$ cat src/rtl/div_sigcalc_ctrl.sv
// Flow controller for the pipelined radix-4 significand divider core.
// Owns the core's global enable, tracks one valid bit and sideband word per
// core pipeline register, and captures core results into a 2-entry skid
// buffer. out_ready only ever affects registered state, so there is no
// combinational path from out_ready to in_ready or core_enable.
module div_sigcalc_ctrl #(
  parameter int SIG_WIDTH   = 23,
  parameter int PIPE_STAGES = 0,
  parameter int SIDE_W      = 16
) (
  input  logic                 clk,
  input  logic                 rst,
  input  logic                 flush,
  input  logic                 in_valid,
  output logic                 in_ready,
  input  logic [SIDE_W-1:0]    in_side,
  output logic                 core_enable,
  input  logic [SIG_WIDTH:0]   core_quotient,
  input  logic                 core_guard,
  input  logic                 core_round,
  input  logic                 core_sticky,
  input  logic                 core_count,
  output logic                 out_valid,
  input  logic                 out_ready,
  output logic [SIG_WIDTH+4:0] out_result,
  output logic [SIDE_W-1:0]    out_side,
  output logic                 busy
);

  localparam int RES_W = SIG_WIDTH + 5;
  localparam int L     = PIPE_STAGES;

  logic              last_valid;
  logic [SIDE_W-1:0] last_side;
  logic              any_vld;
  logic              push, pop;

  logic [1:0]        cnt;
  logic              rd_ptr, wr_ptr;
  logic [RES_W-1:0]  res_q  [2];
  logic [SIDE_W-1:0] side_q [2];
  logic [RES_W-1:0]  core_res;

  assign core_res = {core_quotient, core_guard, core_round, core_sticky, core_count};

  // Stall only when the skid is full and the last stage actually holds an op;
  // a pop this cycle deliberately does not reopen the core.
  assign core_enable = (cnt != 2'd2) || !last_valid;
  assign in_ready    = core_enable && !flush;
  assign push        = last_valid && core_enable;
  assign pop         = out_valid && out_ready;

  generate
    if (L == 0) begin : g_comb
      // Combinational core: the result belongs to the operands presented now.
      assign last_valid = in_valid;
      assign last_side  = in_side;
      assign any_vld    = 1'b0;
    end else begin : g_pipe
      logic [L-1:0]             vld;
      logic [L-1:0][SIDE_W-1:0] side;

      // Valid/sideband shadow of the core pipeline; moves only with the core.
      always_ff @(posedge clk or posedge rst) begin
        if (rst) begin
          vld  <= '0;
          side <= '0;
        end else if (flush) begin
          vld <= '0;
        end else if (core_enable) begin
          vld[0]  <= in_valid && in_ready;
          side[0] <= in_side;
          for (int i = 1; i < L; i++) begin
            vld[i]  <= vld[i-1];
            side[i] <= side[i-1];
          end
        end
      end

      assign last_valid = vld[L-1];
      assign last_side  = side[L-1];
      assign any_vld    = |vld;
    end
  endgenerate

  // Skid occupancy and pointers; flush wins over push and pop.
  always_ff @(posedge clk or posedge rst) begin
    if (rst) begin
      cnt    <= 2'd0;
      rd_ptr <= 1'b0;
      wr_ptr <= 1'b0;
    end else if (flush) begin
      cnt    <= 2'd0;
      rd_ptr <= 1'b0;
      wr_ptr <= 1'b0;
    end else begin
      if (push) wr_ptr <= ~wr_ptr;
      if (pop)  rd_ptr <= ~rd_ptr;
      cnt <= cnt + 2'(push) - 2'(pop);
    end
  end

  // Skid data: contents only matter while counted, so no reset is needed.
  always_ff @(posedge clk) begin
    if (push && !flush) begin
      res_q[wr_ptr]  <= core_res;
      side_q[wr_ptr] <= last_side;
    end
  end

  assign out_valid  = (cnt != 2'd0);
  assign out_result = out_valid ? res_q[rd_ptr]  : '0;
  assign out_side   = out_valid ? side_q[rd_ptr] : '0;
  assign busy       = any_vld || out_valid;

endmodule
$ cat config.mk
export PLATFORM = asap7
export DESIGN_NAME = div_sigcalc_ctrl
export DESIGN_NICKNAME = d
export VERILOG_FILES = /design/src/rtl/div_sigcalc_ctrl.sv
export SDC_FILE = /design/constraint.sdc
export NUM_CORES = 1
export LEC_CHECK = 0
export ABC_CLOCK_PERIOD_IN_PS = 445
export BUFFER_PORTS_ARGS = -buffer_cell BUFx4_ASAP7_75t_R
export CAP_MARGIN = 0
export CORE_MARGIN = 2
export CORE_UTILIZATION = 56
export CORNER = WC
export CTS_CLUSTER_SIZE = 14
export DETAILED_ROUTE_END_ITERATION = 10
export GPL_ROUTABILITY_DRIVEN = 0
export PLACE_DENSITY = 0.93
export SLEW_MARGIN = 20
export SYNTH_ARGS = -nofsm -noshare
export SYNTH_HDL_FRONTEND = slang
export SYNTH_SLANG_ARGS = --single-unit
$ cat constraint.sdc
# times in ps, capacitances in fF
create_clock -name clk -period 445 [get_ports clk]
set_input_delay 89 -clock clk [delete_from_list [all_inputs] [get_ports clk]]
set_output_delay 89 -clock clk [all_outputs]
set_load 1 [all_outputs]
==> results of run 1 <==
[sequential cells by signal (all words and copies together), names as in the netlist]
signal and count:
res_q 56, cnt 2, wr_ptr 1, rd_ptr 1
side_q 32
[worst max path at each step]
stage	cells after the start	end	slack (ps)	startpoint
after CTS	5	out_result[1]	-31	rd_ptr$_DFFE_PP0P_
final	5	out_side[4]	-34	rd_ptr$_DFFE_PP0P_
after floorplan	6	out_result[4]	56	cnt[1]$_DFF_PP0_
after global routing	5	out_side[12]	-46	rd_ptr$_DFFE_PP0P_
after detailed placement	4	out_result[25]	46	cnt[0]$_DFF_PP0_
after global placement	3	side_q[0][9]$_DFFE_PP_	54	wr_ptr$_DFFE_PP0P_
[per-layer routing]
layer / vias to the layer above / routed length [um] / GRT usage
M4: 63 / 205 / 0.0382
M2: 2521 / 506 / 0.169
M5: 0 / 65 / 0.0311
M6: 0 / 0 / 0
M3: 403 / 707 / 0.147
M1: 1800 / - / -
M7: - / 0 / 0
[synthesized netlist by cell type (all sizes together)]
cell type	count
AO21	88
BUF	88
DFFHQN	88
INV	52
NAND2	49
OA211	48
AND3	46
AOI21	44
OA21	7
DFFASRHQN	4
AND2	3
OR3	2
NOR2	1
TIEHI	1
[worst max-delay path: stages, from the launching register on]
cell	delay [ps]
DFFASRHQNx1_ASAP7_75t_R	107
BUFx6f_ASAP7_75t_R	49
BUFx12f_ASAP7_75t_R	35
NAND2x2_ASAP7_75t_R	13
OA211x2_ASAP7_75t_R	59
BUFx6f_ASAP7_75t_R	29
[through the flow]
stage	setup slack [ps]	power, uW
5_1_grt	-46.4	606
4_1_cts	-31.2	577
3_3_place_gp	53.5	440
6_report	-33.9	590
3_5_place_dp	45.6	443
2_1_floorplan	55.6	415
[what timing repair did]
| action | 4_1_cts | 5_1_grt |
|---|---|---|
| setup buffers | 5 | 0 |
| endpoints found under the setup margin | 47 | 49 |
| hold buffers | 0 | 0 |
| pin swaps | 2 | 35 |
| gates resized for setup | 80 | 65 |
| cloned | 5 | 4 |
[cells by family (layout without fill, tap and decap cells)]
kind of cell	Yosys count	after routing	synth area share
and+or+nand+nor	101	101	0.136
DFF	92	92	0.413
buffers and inverters	140	190	0.148
AOI/OAI and AO/OA	187	187	0.302
other	1	4	0.000665
[where the power goes]
part           internal (uW)  switching (uW)
sequential               258            24.7
combinational            104            73.7
clock                   65.7            63.1
[layout make-up]
class,instances,area (um^2),area share
clock buffers,14,1.91,0.0240
clock inverters,2,0.146,0.00184
inverters,52,2.33,0.0294
multi-input cells,288,29.5,0.372
flip-flops and latches,92,27.2,0.342
well taps,78,2.27,0.0286
tie cells,4,0.175,0.00220
repair buffers,122,15.9,0.200
==> results.tsv, run 1 <==
stage	metric	value	unit
route	drcViolationCount	0	
worst_hold_path	worstHoldEndpoint	cnt[0]$_DFF_PP0_	
cells_and_area	nNetsFinal	618	
synth	synth.cell_area	65.8	um^2
route	first_drt_pass_iteration_count	4	
pwr	leakagePower	1.12	uW
sta	setup_total_negative_slack	-1263	ps
setup_path	timing.reg2reg.worst_path_depth	7	
setup_path	reg2reg_to	res_q[1][0]$_DFFE_PP_	
placement	port_buffers	96	
sta	post-route-worst-setup-slack	-33.9	ps
setup_path	timing.setup.critical_path_class	flip-flop to output pin	
sta	rsz0062_at_grt	true	
floorplan	fp.dieW	14.8	um
sta	achievable-frequency	2090	MHz
setup_path	worst_r2r_startpoint	cnt[0]$_DFF_PP0_	
synth	post_synth_main_area_contributors	DFFHQNx1_ASAP7_75t_R (39%), OA211x2_ASAP7_75t_R (8.5%), AOI21x1_ASAP7_75t_R (7.8%)	
setup_path	critical_path_peak_fanout	7	
synth	synth_seq_cells	92	
cells_and_area	final_cell_mix	DFFHQNx1_ASAP7_75t_R (88), BUFx4_ASAP7_75t_R (60), BUFx6f_ASAP7_75t_R (52), AO21x2_ASAP7_75t_R (50), INVx1_ASAP7_75t_R (49)	
worst_hold_path	timing.hold.worst_path_depth	2	
cts	tritoncts	done	
placement	dp_hpwl	934	um
cells_and_area	fin_area	79.4	um^2
setup_path	start_kind	flip-flop	
setup_path	worst-endpoint-arrival	390	ps
sta	slew_viol_final	0	
route	routedWlPerCell	2.28	um
setup_path	regToRegSetupSlack	9	ps
cts	cts_sinks	92	
cells_and_area	most_common_library_cell_in_the_layout_ignoring_fill_and_taps	DFFHQNx1_ASAP7_75t_R	
sta	final_worst_path_cycle_share	1.08	
floorplan	io_pins	97	
cts	worstSkewPairLatency	95	ps
cts	maximum_clock_path_buffer_count	2	
global_route	grt_pass1_wl	2290	um
sta	worst_slew_margin_rel	0.434	
sta	measured_slew_at_the_worst_slew_check_pin	181	ps
status	result_of_the_run	finished with violations	
sta	setup_viol	44	
sta	hold-worst-slack	9.20	ps
pwr	vdd_ir_drop_max	0.00401	V
placement	place_area	71.8	um^2
route	routed-via-count	4787	
cells_and_area	area_growth_syn_to_layout	20.8	%
sta	finalHoldViolCount	0	
setup_path	worstPathRequired	356	ps
sta	post-route-min-period	479	ps
cells_and_area	drive_above_1_share	0.456	
cts	cts-htree-levels	3	
setup_path	setup.worst_path.end_class	output pin	
synth	syn_avg_cell_area	0.126	um^2
route	detail_route.wirelength	1480	um
cts	path_clk_slew	40	ps
cells_and_area	n_antenna_cell	0	
synth	yosys.area.top_type	DFFHQNx1_ASAP7_75t_R	
route	route.antenna.remaining_nets	0	
placement	dpl.cell_count	622	
route	drtIter0Drc	118	
sta	fin_skew	6.59	ps
cts	tritoncts.num_buffers	9	
global_route	gr-usage-all-layers	0.0786	
floorplan	placement_rows	39	
synth	synth.yosys.seq_area_share	0.413	
floorplan	design.die.area	220	um^2
cells_and_area	final.fill_count	488	
global_route	grt_overflow_total	0	
pwr	power_density	7430	nW/um^2
synth	synth_top_area_frac	0.390	
run	maxCapViolations	0	
worst_hold_path	hold_path_origin	flush	
floorplan	design.core.area	113	um^2
synth	synthesis.instances	521	
cells_and_area	fin_cells	652	
global_route	largest_net_degree_at_the_start_of_global_routing	48	
worst_hold_path	hp-class	primary input to flip-flop	
floorplan	die_y	14.8	um
floorplan	start_util	0.581	
global_route	number_of_global_route_vias_before_repair	4497	
synth	synth_cell_type_count	20	
cells_and_area	utilization	0.702	
route	route.detailed.vias_per_inst	7.34	
cts	clk_root_buffer_cell	BUFx4_ASAP7_75t_R	
synth	number_of_warning_messages_in_the_yosys_log	1	
status	failing_checks	setup timing	
No activity file was read; power rests on OpenSTA's default activity.
==> run 2, diff against run 1 <==
CORE_ASPECT_RATIO = 0.6   (was not set)
==> results.tsv, run 2 (synthesis gave the netlist of run 1 again) <==
stage	metric	value	unit	change
status	result_of_the_run	finished with violations		unchanged
status	failing_checks	setup timing		unchanged
global_route	grt_pass1_wl	2250	um	was 2290 um
sta	setup_total_negative_slack	-1166	ps	was -1263 ps
sta	achievable-frequency	2090	MHz	about the same
cells_and_area	most_common_library_cell_in_the_layout_ignoring_fill_and_taps	DFFHQNx1_ASAP7_75t_R		unchanged
setup_path	regToRegSetupSlack	8	ps	was 9 ps
sta	post-route-worst-setup-slack	-33.6	ps	was -33.9 ps
cells_and_area	drive_above_1_share	0.461		was 0.456
cells_and_area	area_growth_syn_to_layout	18.8	%	was 20.8%
cts	tritoncts.num_buffers	9		unchanged
sta	worst_slew_margin_rel	0.422		was 0.434
floorplan	design.core.area	113	um^2	about the same
route	route.detailed.vias_per_inst	7.53		was 7.34
setup_path	critical_path_peak_fanout	7		unchanged
floorplan	placement_rows	30		was 39
cts	tritoncts	done		unchanged
setup_path	start_kind	flip-flop		unchanged
cts	maximum_clock_path_buffer_count	2		unchanged
route	drcViolationCount	0		unchanged
cells_and_area	final_cell_mix	DFFHQNx1_ASAP7_75t_R (88), BUFx4_ASAP7_75t_R (61), AO21x2_ASAP7_75t_R (50), INVx1_ASAP7_75t_R (49)		was DFFHQNx1_ASAP7_75t_R (88), BUFx4_ASAP7_75t_R (60), BUFx6f_ASAP7_75t_R (52), AO21x2_ASAP7_75t_R (50), INVx1_ASAP7_75t_R (49)
placement	dpl.cell_count	604		was 622
placement	dp_hpwl	953	um	was 934 um
cts	path_clk_slew	44	ps	was 40 ps
global_route	grt_overflow_total	0		unchanged
setup_path	timing.setup.critical_path_class	flip-flop to output pin		unchanged
global_route	largest_net_degree_at_the_start_of_global_routing	47		was 48
floorplan	fp.dieW	18.0	um	was 14.8 um
sta	fin_skew	7.36	ps	was 6.59 ps
pwr	power_density	7260	nW/um^2	was 7430 nW/um^2
setup_path	worst-endpoint-arrival	390	ps	about the same
sta	measured_slew_at_the_worst_slew_check_pin	185	ps	was 181 ps
cells_and_area	largest_register_ffs	56		unchanged
setup_path	worstPathRequired	356	ps	about the same
cells_and_area	fin_cells	633		was 652
cells_and_area	nNetsFinal	617		was 618
floorplan	io_pins	97		unchanged
global_route	number_of_global_route_vias_before_repair	4426		was 4497
route	drtIter0Drc	107		was 118
cells_and_area	n_antenna_cell	0		unchanged
cts	worstSkewPairLatency	96	ps	was 95 ps
worst_hold_path	hp-class	primary input to asynchronous set/reset pin		was primary input to flip-flop
cts	cts-htree-levels	3		unchanged
sta	post-route-min-period	479	ps	about the same
floorplan	die_y	12.4	um	was 14.8 um
route	route.antenna.remaining_nets	0		unchanged
cts	cts_hold_buf	0		unchanged
sta	rsz0062_at_grt	true		unchanged
floorplan	design.die.area	223	um^2	was 220 um^2
route	routed-via-count	4767		was 4787
sta	slew_viol_final	0		unchanged
setup_path	setup.worst_path.end_class	output pin		unchanged
cells_and_area	max_flop_register	res_q		unchanged
route	detail_route.wirelength	1460	um	was 1480 um
sta	final_worst_path_cycle_share	1.08		about the same
global_route	gr-usage-all-layers	0.0782		was 0.0786
sta	setup_viol	44		unchanged
floorplan	start_util	0.583		was 0.581
sta	finalHoldViolCount	0		unchanged
cells_and_area	utilization	0.692		was 0.702
route	first_drt_pass_iteration_count	4		unchanged
cells_and_area	reg_top3	res_q (56), side_q (32), cnt (2)		unchanged
run	maxCapViolations	0		unchanged
placement	port_buffers	96		unchanged
pwr	leakagePower	1.10	uW	was 1.12 uW
pwr	vdd_ir_drop_max	0.00272	V	was 0.00401 V
route	routedWlPerCell	2.30	um	was 2.28 um
cts	cts_sinks	92		unchanged
cts	clk_root_buffer_cell	BUFx4_ASAP7_75t_R		unchanged
[run 2: cell types whose count changed in the layout (fill, tap and decap cells not counted), sizes merged]
| cell | previous run | this run |
|---|---|---|
| BUF | 136 | 131 |
| INV | 54 | 58 |
[run 2: repair_timing]
item                                    in CTS  in global routing
pin swaps                                    2                 26
hold endpoints to repair                     0                  0
gates resized for setup                     85                 51
setup buffers                                6                  0
gates cloned                                 4                  3
endpoints found under the setup margin      46                 67
[run 2: worst paths after layout]
| path | end | startpoint | cells after the start |
|---|---|---|---|
| min reg2reg | side_q[1][1]$_DFFE_PP_ | side_q[1][1]$_DFFE_PP_ | 2 |
| max reg2reg | res_q[1][2]$_DFFE_PP_ | cnt[0]$_DFF_PP0_ | 7 |
| max in group asynchronous | rd_ptr$_DFFE_PP0P_ | rst | 2 |
| max | out_result[25] | rd_ptr$_DFFE_PP0P_ | 5 |
| min | cnt[1]$_DFF_PP0_ | rst | 2 |
| min in group clk | cnt[0]$_DFF_PP0_ | flush | 2 |
[run 2: critical path, stage by stage, from the launching register on]
cell	delay [ps]
DFFASRHQNx1_ASAP7_75t_R	101
BUFx6f_ASAP7_75t_R	47
BUFx12f_ASAP7_75t_R	37
NAND2x1_ASAP7_75t_R	14
OA211x2_ASAP7_75t_R	63
BUFx6f_ASAP7_75t_R	30
[run 2: cell type report]
type / count / area (um^2)
inverters: 52 / 2.33
repair buffers: 121 / 15.3
fillers: 542 / 34.8
clock inverters: 6 / 0.583
tie cells: 4 / 0.175
clock buffers: 10 / 1.04
multi-input cells: 288 / 29.7
flip-flops and latches: 92 / 27.2
well taps: 60 / 1.75
[run 2: metal layers]
metal,routed length [um],global-route usage
M3,675,0.154
M6,2,0
M5,46,0.0159
M2,518,0.174
M4,215,0.0377
M7,0,0
[run 2: through the flow]
stage	instance area [um^2]	power, uW	setup WS, ps	hold slack (ps)
floorplan	65.9	415	55.6	73.6
global placement	71.3	439	46.8	96.0
detailed placement	71.3	444	43.1	96.7
CTS	75.9	556	-32.2	7.19
global route	78.1	583	-48.6	2.68
finish	78.1	567	-33.6	8.59
[run 2: power breakdown]
group	switching (uW)	internal (uW)	total [uW]
Sequential	24.6	257	282
Combinational	72.7	104	177
Clock	69.0	38.5	107
Total	166	400	567
==> run 3, diff against run 2 <==
==> constraint.sdc (replaced) <==
# times in ps, capacitances in fF
create_clock -name clk -period 445 [get_ports clk]
set_input_delay 89 -clock clk [delete_from_list [all_inputs] [get_ports clk]]
set_output_delay 89 -clock clk [all_outputs]
set_load 5 [all_outputs]
==> results.tsv, run 3 (synthesis gave the netlist of run 1 again) <==
stage	metric	value	unit	change
floorplan	die_y	12.4	um	unchanged
sta	worst_slew_margin_rel	0.440		was 0.422
sta	post-route-worst-setup-slack	-32.9	ps	was -33.6 ps
floorplan	io_pins	97		unchanged
route	m3WireLength	664	um	was 675 um
setup_path	setup.worst_path.end_class	output pin		unchanged
sta	fin_skew	6.55	ps	was 7.36 ps
setup_path	critical_path_peak_fanout	8		was 7
status	result_of_the_run	finished with violations		unchanged
sta	post-route-min-period	478	ps	was 479 ps
run	maxCapViolations	0		unchanged
cts	cts-htree-levels	3		unchanged
pwr	vdd_ir_drop_max	0.00253	V	was 0.00272 V
setup_path	reg2reg_to	side_q[1][10]$_DFFE_PP_		was res_q[1][2]$_DFFE_PP_
sta	slew_viol_final	0		unchanged
status	failing_checks	setup timing		unchanged
route	route.detailed.vias_per_inst	7.43		was 7.53
floorplan	design.core.area	113	um^2	unchanged
global_route	grt_pass1_wl	2230	um	was 2250 um
floorplan	fp.dieW	18.0	um	unchanged
route	wl_m4	231	um	was 215 um
setup_path	worst-endpoint-arrival	389	ps	was 390 ps
setup_path	timing.reg2reg.worst_path_depth	7		unchanged
global_route	grt_overflow_total	0		unchanged
route	drcViolationCount	0		unchanged
cts	cts_sinks	92		unchanged
sta	final_worst_path_cycle_share	1.07		was 1.08
placement	placement.setup.worst_slack	40.5	ps	was 43.1 ps
cells_and_area	nNetsFinal	617		unchanged
setup_path	timing.setup.critical_path_class	flip-flop to output pin		unchanged
route	route.antenna.remaining_nets	0		unchanged
sta	setup_viol	45		was 44
worst_hold_path	hp-class	primary input to flip-flop		was primary input to asynchronous set/reset pin
placement	dp_hpwl	962	um	was 953 um
global_route	largest_net_degree_at_the_start_of_global_routing	47		unchanged
cells_and_area	fin_cells	633		unchanged
cells_and_area	max_flop_register	res_q		unchanged
sta	rsz0062_at_grt	true		unchanged
worst_hold_path	timing.hold.worst_path_depth	2		
cts	tritoncts	done		unchanged
placement	port_buffers	96		unchanged
setup_path	regToRegSetupSlack	8	ps	about the same
sta	finalHoldViolCount	0		unchanged
cells_and_area	drive_above_1_share	0.459		was 0.461
cells_and_area	sequential_cell_area	27.2	um^2	unchanged
cts	path_clk_slew	41	ps	was 44 ps
cells_and_area	reg_top3	res_q (56), side_q (32), cnt (2)		unchanged
worst_hold_path	worstHoldEndpoint	cnt[0]$_DFF_PP0_		
route	detail_route.wirelength	1470	um	was 1460 um
cells_and_area	largest_register_ffs	56		unchanged
floorplan	design.die.area	223	um^2	unchanged
setup_path	worst_r2r_startpoint	cnt[0]$_DFF_PP0_		unchanged
sta	achievable-frequency	2090	MHz	about the same
sta	measured_slew_at_the_worst_slew_check_pin	179	ps	was 185 ps
setup_path	worstPathRequired	356	ps	about the same
pwr	leakagePower	1.11	uW	was 1.10 uW
placement	dpl.cell_count	604		unchanged
cells_and_area	final.fill_count	562		was 542
setup_path	start_kind	flip-flop		unchanged
cts	worstSkewPairLatency	95	ps	was 96 ps
route	first_drt_pass_iteration_count	4		unchanged
route	routed-via-count	4705		was 4767
cells_and_area	multi_input_area	29.6	um^2	was 29.7 um^2
route	routedWlPerCell	2.32	um	was 2.30 um
cells_and_area	utilization	0.695		was 0.692
cells_and_area	final_cell_mix	DFFHQNx1_ASAP7_75t_R (88), BUFx4_ASAP7_75t_R (59), BUFx6f_ASAP7_75t_R (52), AO21x2_ASAP7_75t_R (50), INVx1_ASAP7_75t_R (49)		was DFFHQNx1_ASAP7_75t_R (88), BUFx4_ASAP7_75t_R (61), AO21x2_ASAP7_75t_R (50), INVx1_ASAP7_75t_R (49)
global_route	number_of_global_route_vias_before_repair	4374		was 4426
cts	maximum_clock_path_buffer_count	2		unchanged
worst_hold_path	hold_path_origin	flush		
global_route	gr-usage-all-layers	0.0778		was 0.0782
route	routedLengthm2	516	um	was 518 um
cells_and_area	most_common_library_cell_in_the_layout_ignoring_fill_and_taps	DFFHQNx1_ASAP7_75t_R		unchanged
route	drtIter0Drc	138		was 107
floorplan	start_util	0.583		unchanged
sta	setup_total_negative_slack	-1197	ps	was -1166 ps
cells_and_area	area_growth_syn_to_layout	19.2	%	was 18.8%
cts	clk_root_buffer_cell	BUFx4_ASAP7_75t_R		unchanged
pwr	power_density	7530	nW/um^2	was 7260 nW/um^2
floorplan	placement_rows	30		unchanged
cells_and_area	n_antenna_cell	0		unchanged
cts	tritoncts.num_buffers	9		unchanged
[run 3: changes by cell type in the layout (fill, tap and decap cells not counted)]
cell	previous run	this run
BUFx6f_ASAP7_75t_R	48	52
BUFx10_ASAP7_75t_R	1	4
BUFx2_ASAP7_75t_R	6	8
BUFx3_ASAP7_75t_R	4	2
BUFx4_ASAP7_75t_R	61	59
BUFx4f_ASAP7_75t_R	3	1
INVx5_ASAP7_75t_R	2	0
INVx6_ASAP7_75t_R	2	0
INVx3_ASAP7_75t_R	3	4
NAND2x1_ASAP7_75t_R	33	34
NAND2x2_ASAP7_75t_R	16	15
[run 3: critical path, stage by stage, from the launching register on]
cell and delay, ps:
DFFASRHQNx1_ASAP7_75t_R 94, BUFx6f_ASAP7_75t_R 48, BUFx12f_ASAP7_75t_R 38, NAND2x1_ASAP7_75t_R 14, OA211x2_ASAP7_75t_R 63, BUFx6f_ASAP7_75t_R 34
[run 3: metal layers]
| layer | vias up | part of all wire | track usage |
|---|---|---|---|
| M6 | 0 | 0 | 0 |
| M3 | 356 | 0.45 | 0.147 |
| M7 | - | 0 | 0 |
| M5 | 0 | 0.040 | 0.0211 |
| M2 | 2498 | 0.35 | 0.171 |
| M1 | 1798 | - | - |
| M4 | 53 | 0.16 | 0.0418 |
[run 3: final cells by class]
type | instances | area share
Timing Repair Buffer | 121 | 0.199
Tap cell | 60 | 0.0223
Multi-Input combinational cell | 288 | 0.378
Clock buffer | 13 | 0.0188
Tie cell | 4 | 0.00223
Sequential cell | 92 | 0.347
Inverter | 52 | 0.0298
Clock inverter | 3 | 0.00279
[run 3: how the worst max path moves through the flow]
| stage | from | end | slack [ps] | cells after the start |
|---|---|---|---|---|
| final | rd_ptr$_DFFE_PP0P_ | out_result[25] | -33 | 5 |
| after global routing | rd_ptr$_DFFE_PP0P_ | out_side[15] | -48 | 5 |
| after CTS | rd_ptr$_DFFE_PP0P_ | out_result[0] | -40 | 5 |
| after detailed placement | cnt[0]$_DFF_PP0_ | out_result[23] | 41 | 4 |
| after global placement | flush | res_q[0][4]$_DFFE_PP_ | 48 | 6 |
| after floorplan | cnt[1]$_DFF_PP0_ | out_result[20] | 31 | 6 |
[run 3: what timing repair did]
action,in CTS,in global routing
endpoints found under the setup margin,48,61
setup buffers,5,0
hold buffers,0,0
pin swaps,3,18
resized for setup,81,64
gates cloned,5,3
[run 3: through the flow]
stage / hold slack [ps] / cell area [um^2] / total power, uW
final: 9.68 / 78.4 / 591
after global routing: 4.65 / 78.4 / 607
after CTS: 8.40 / 76.0 / 580
after detailed placement: 97.1 / 71.3 / 463
after global placement: 96.0 / 71.3 / 458
after floorplan: 73.6 / 65.9 / 433
[run 3: power breakdown]
part	internal, uW	switching [uW]	leakage (uW)
combinational	105	91.4	0.809
sequential	258	24.2	0.271
clock	48.9	62.3	0.0284
total	412	178	1.11
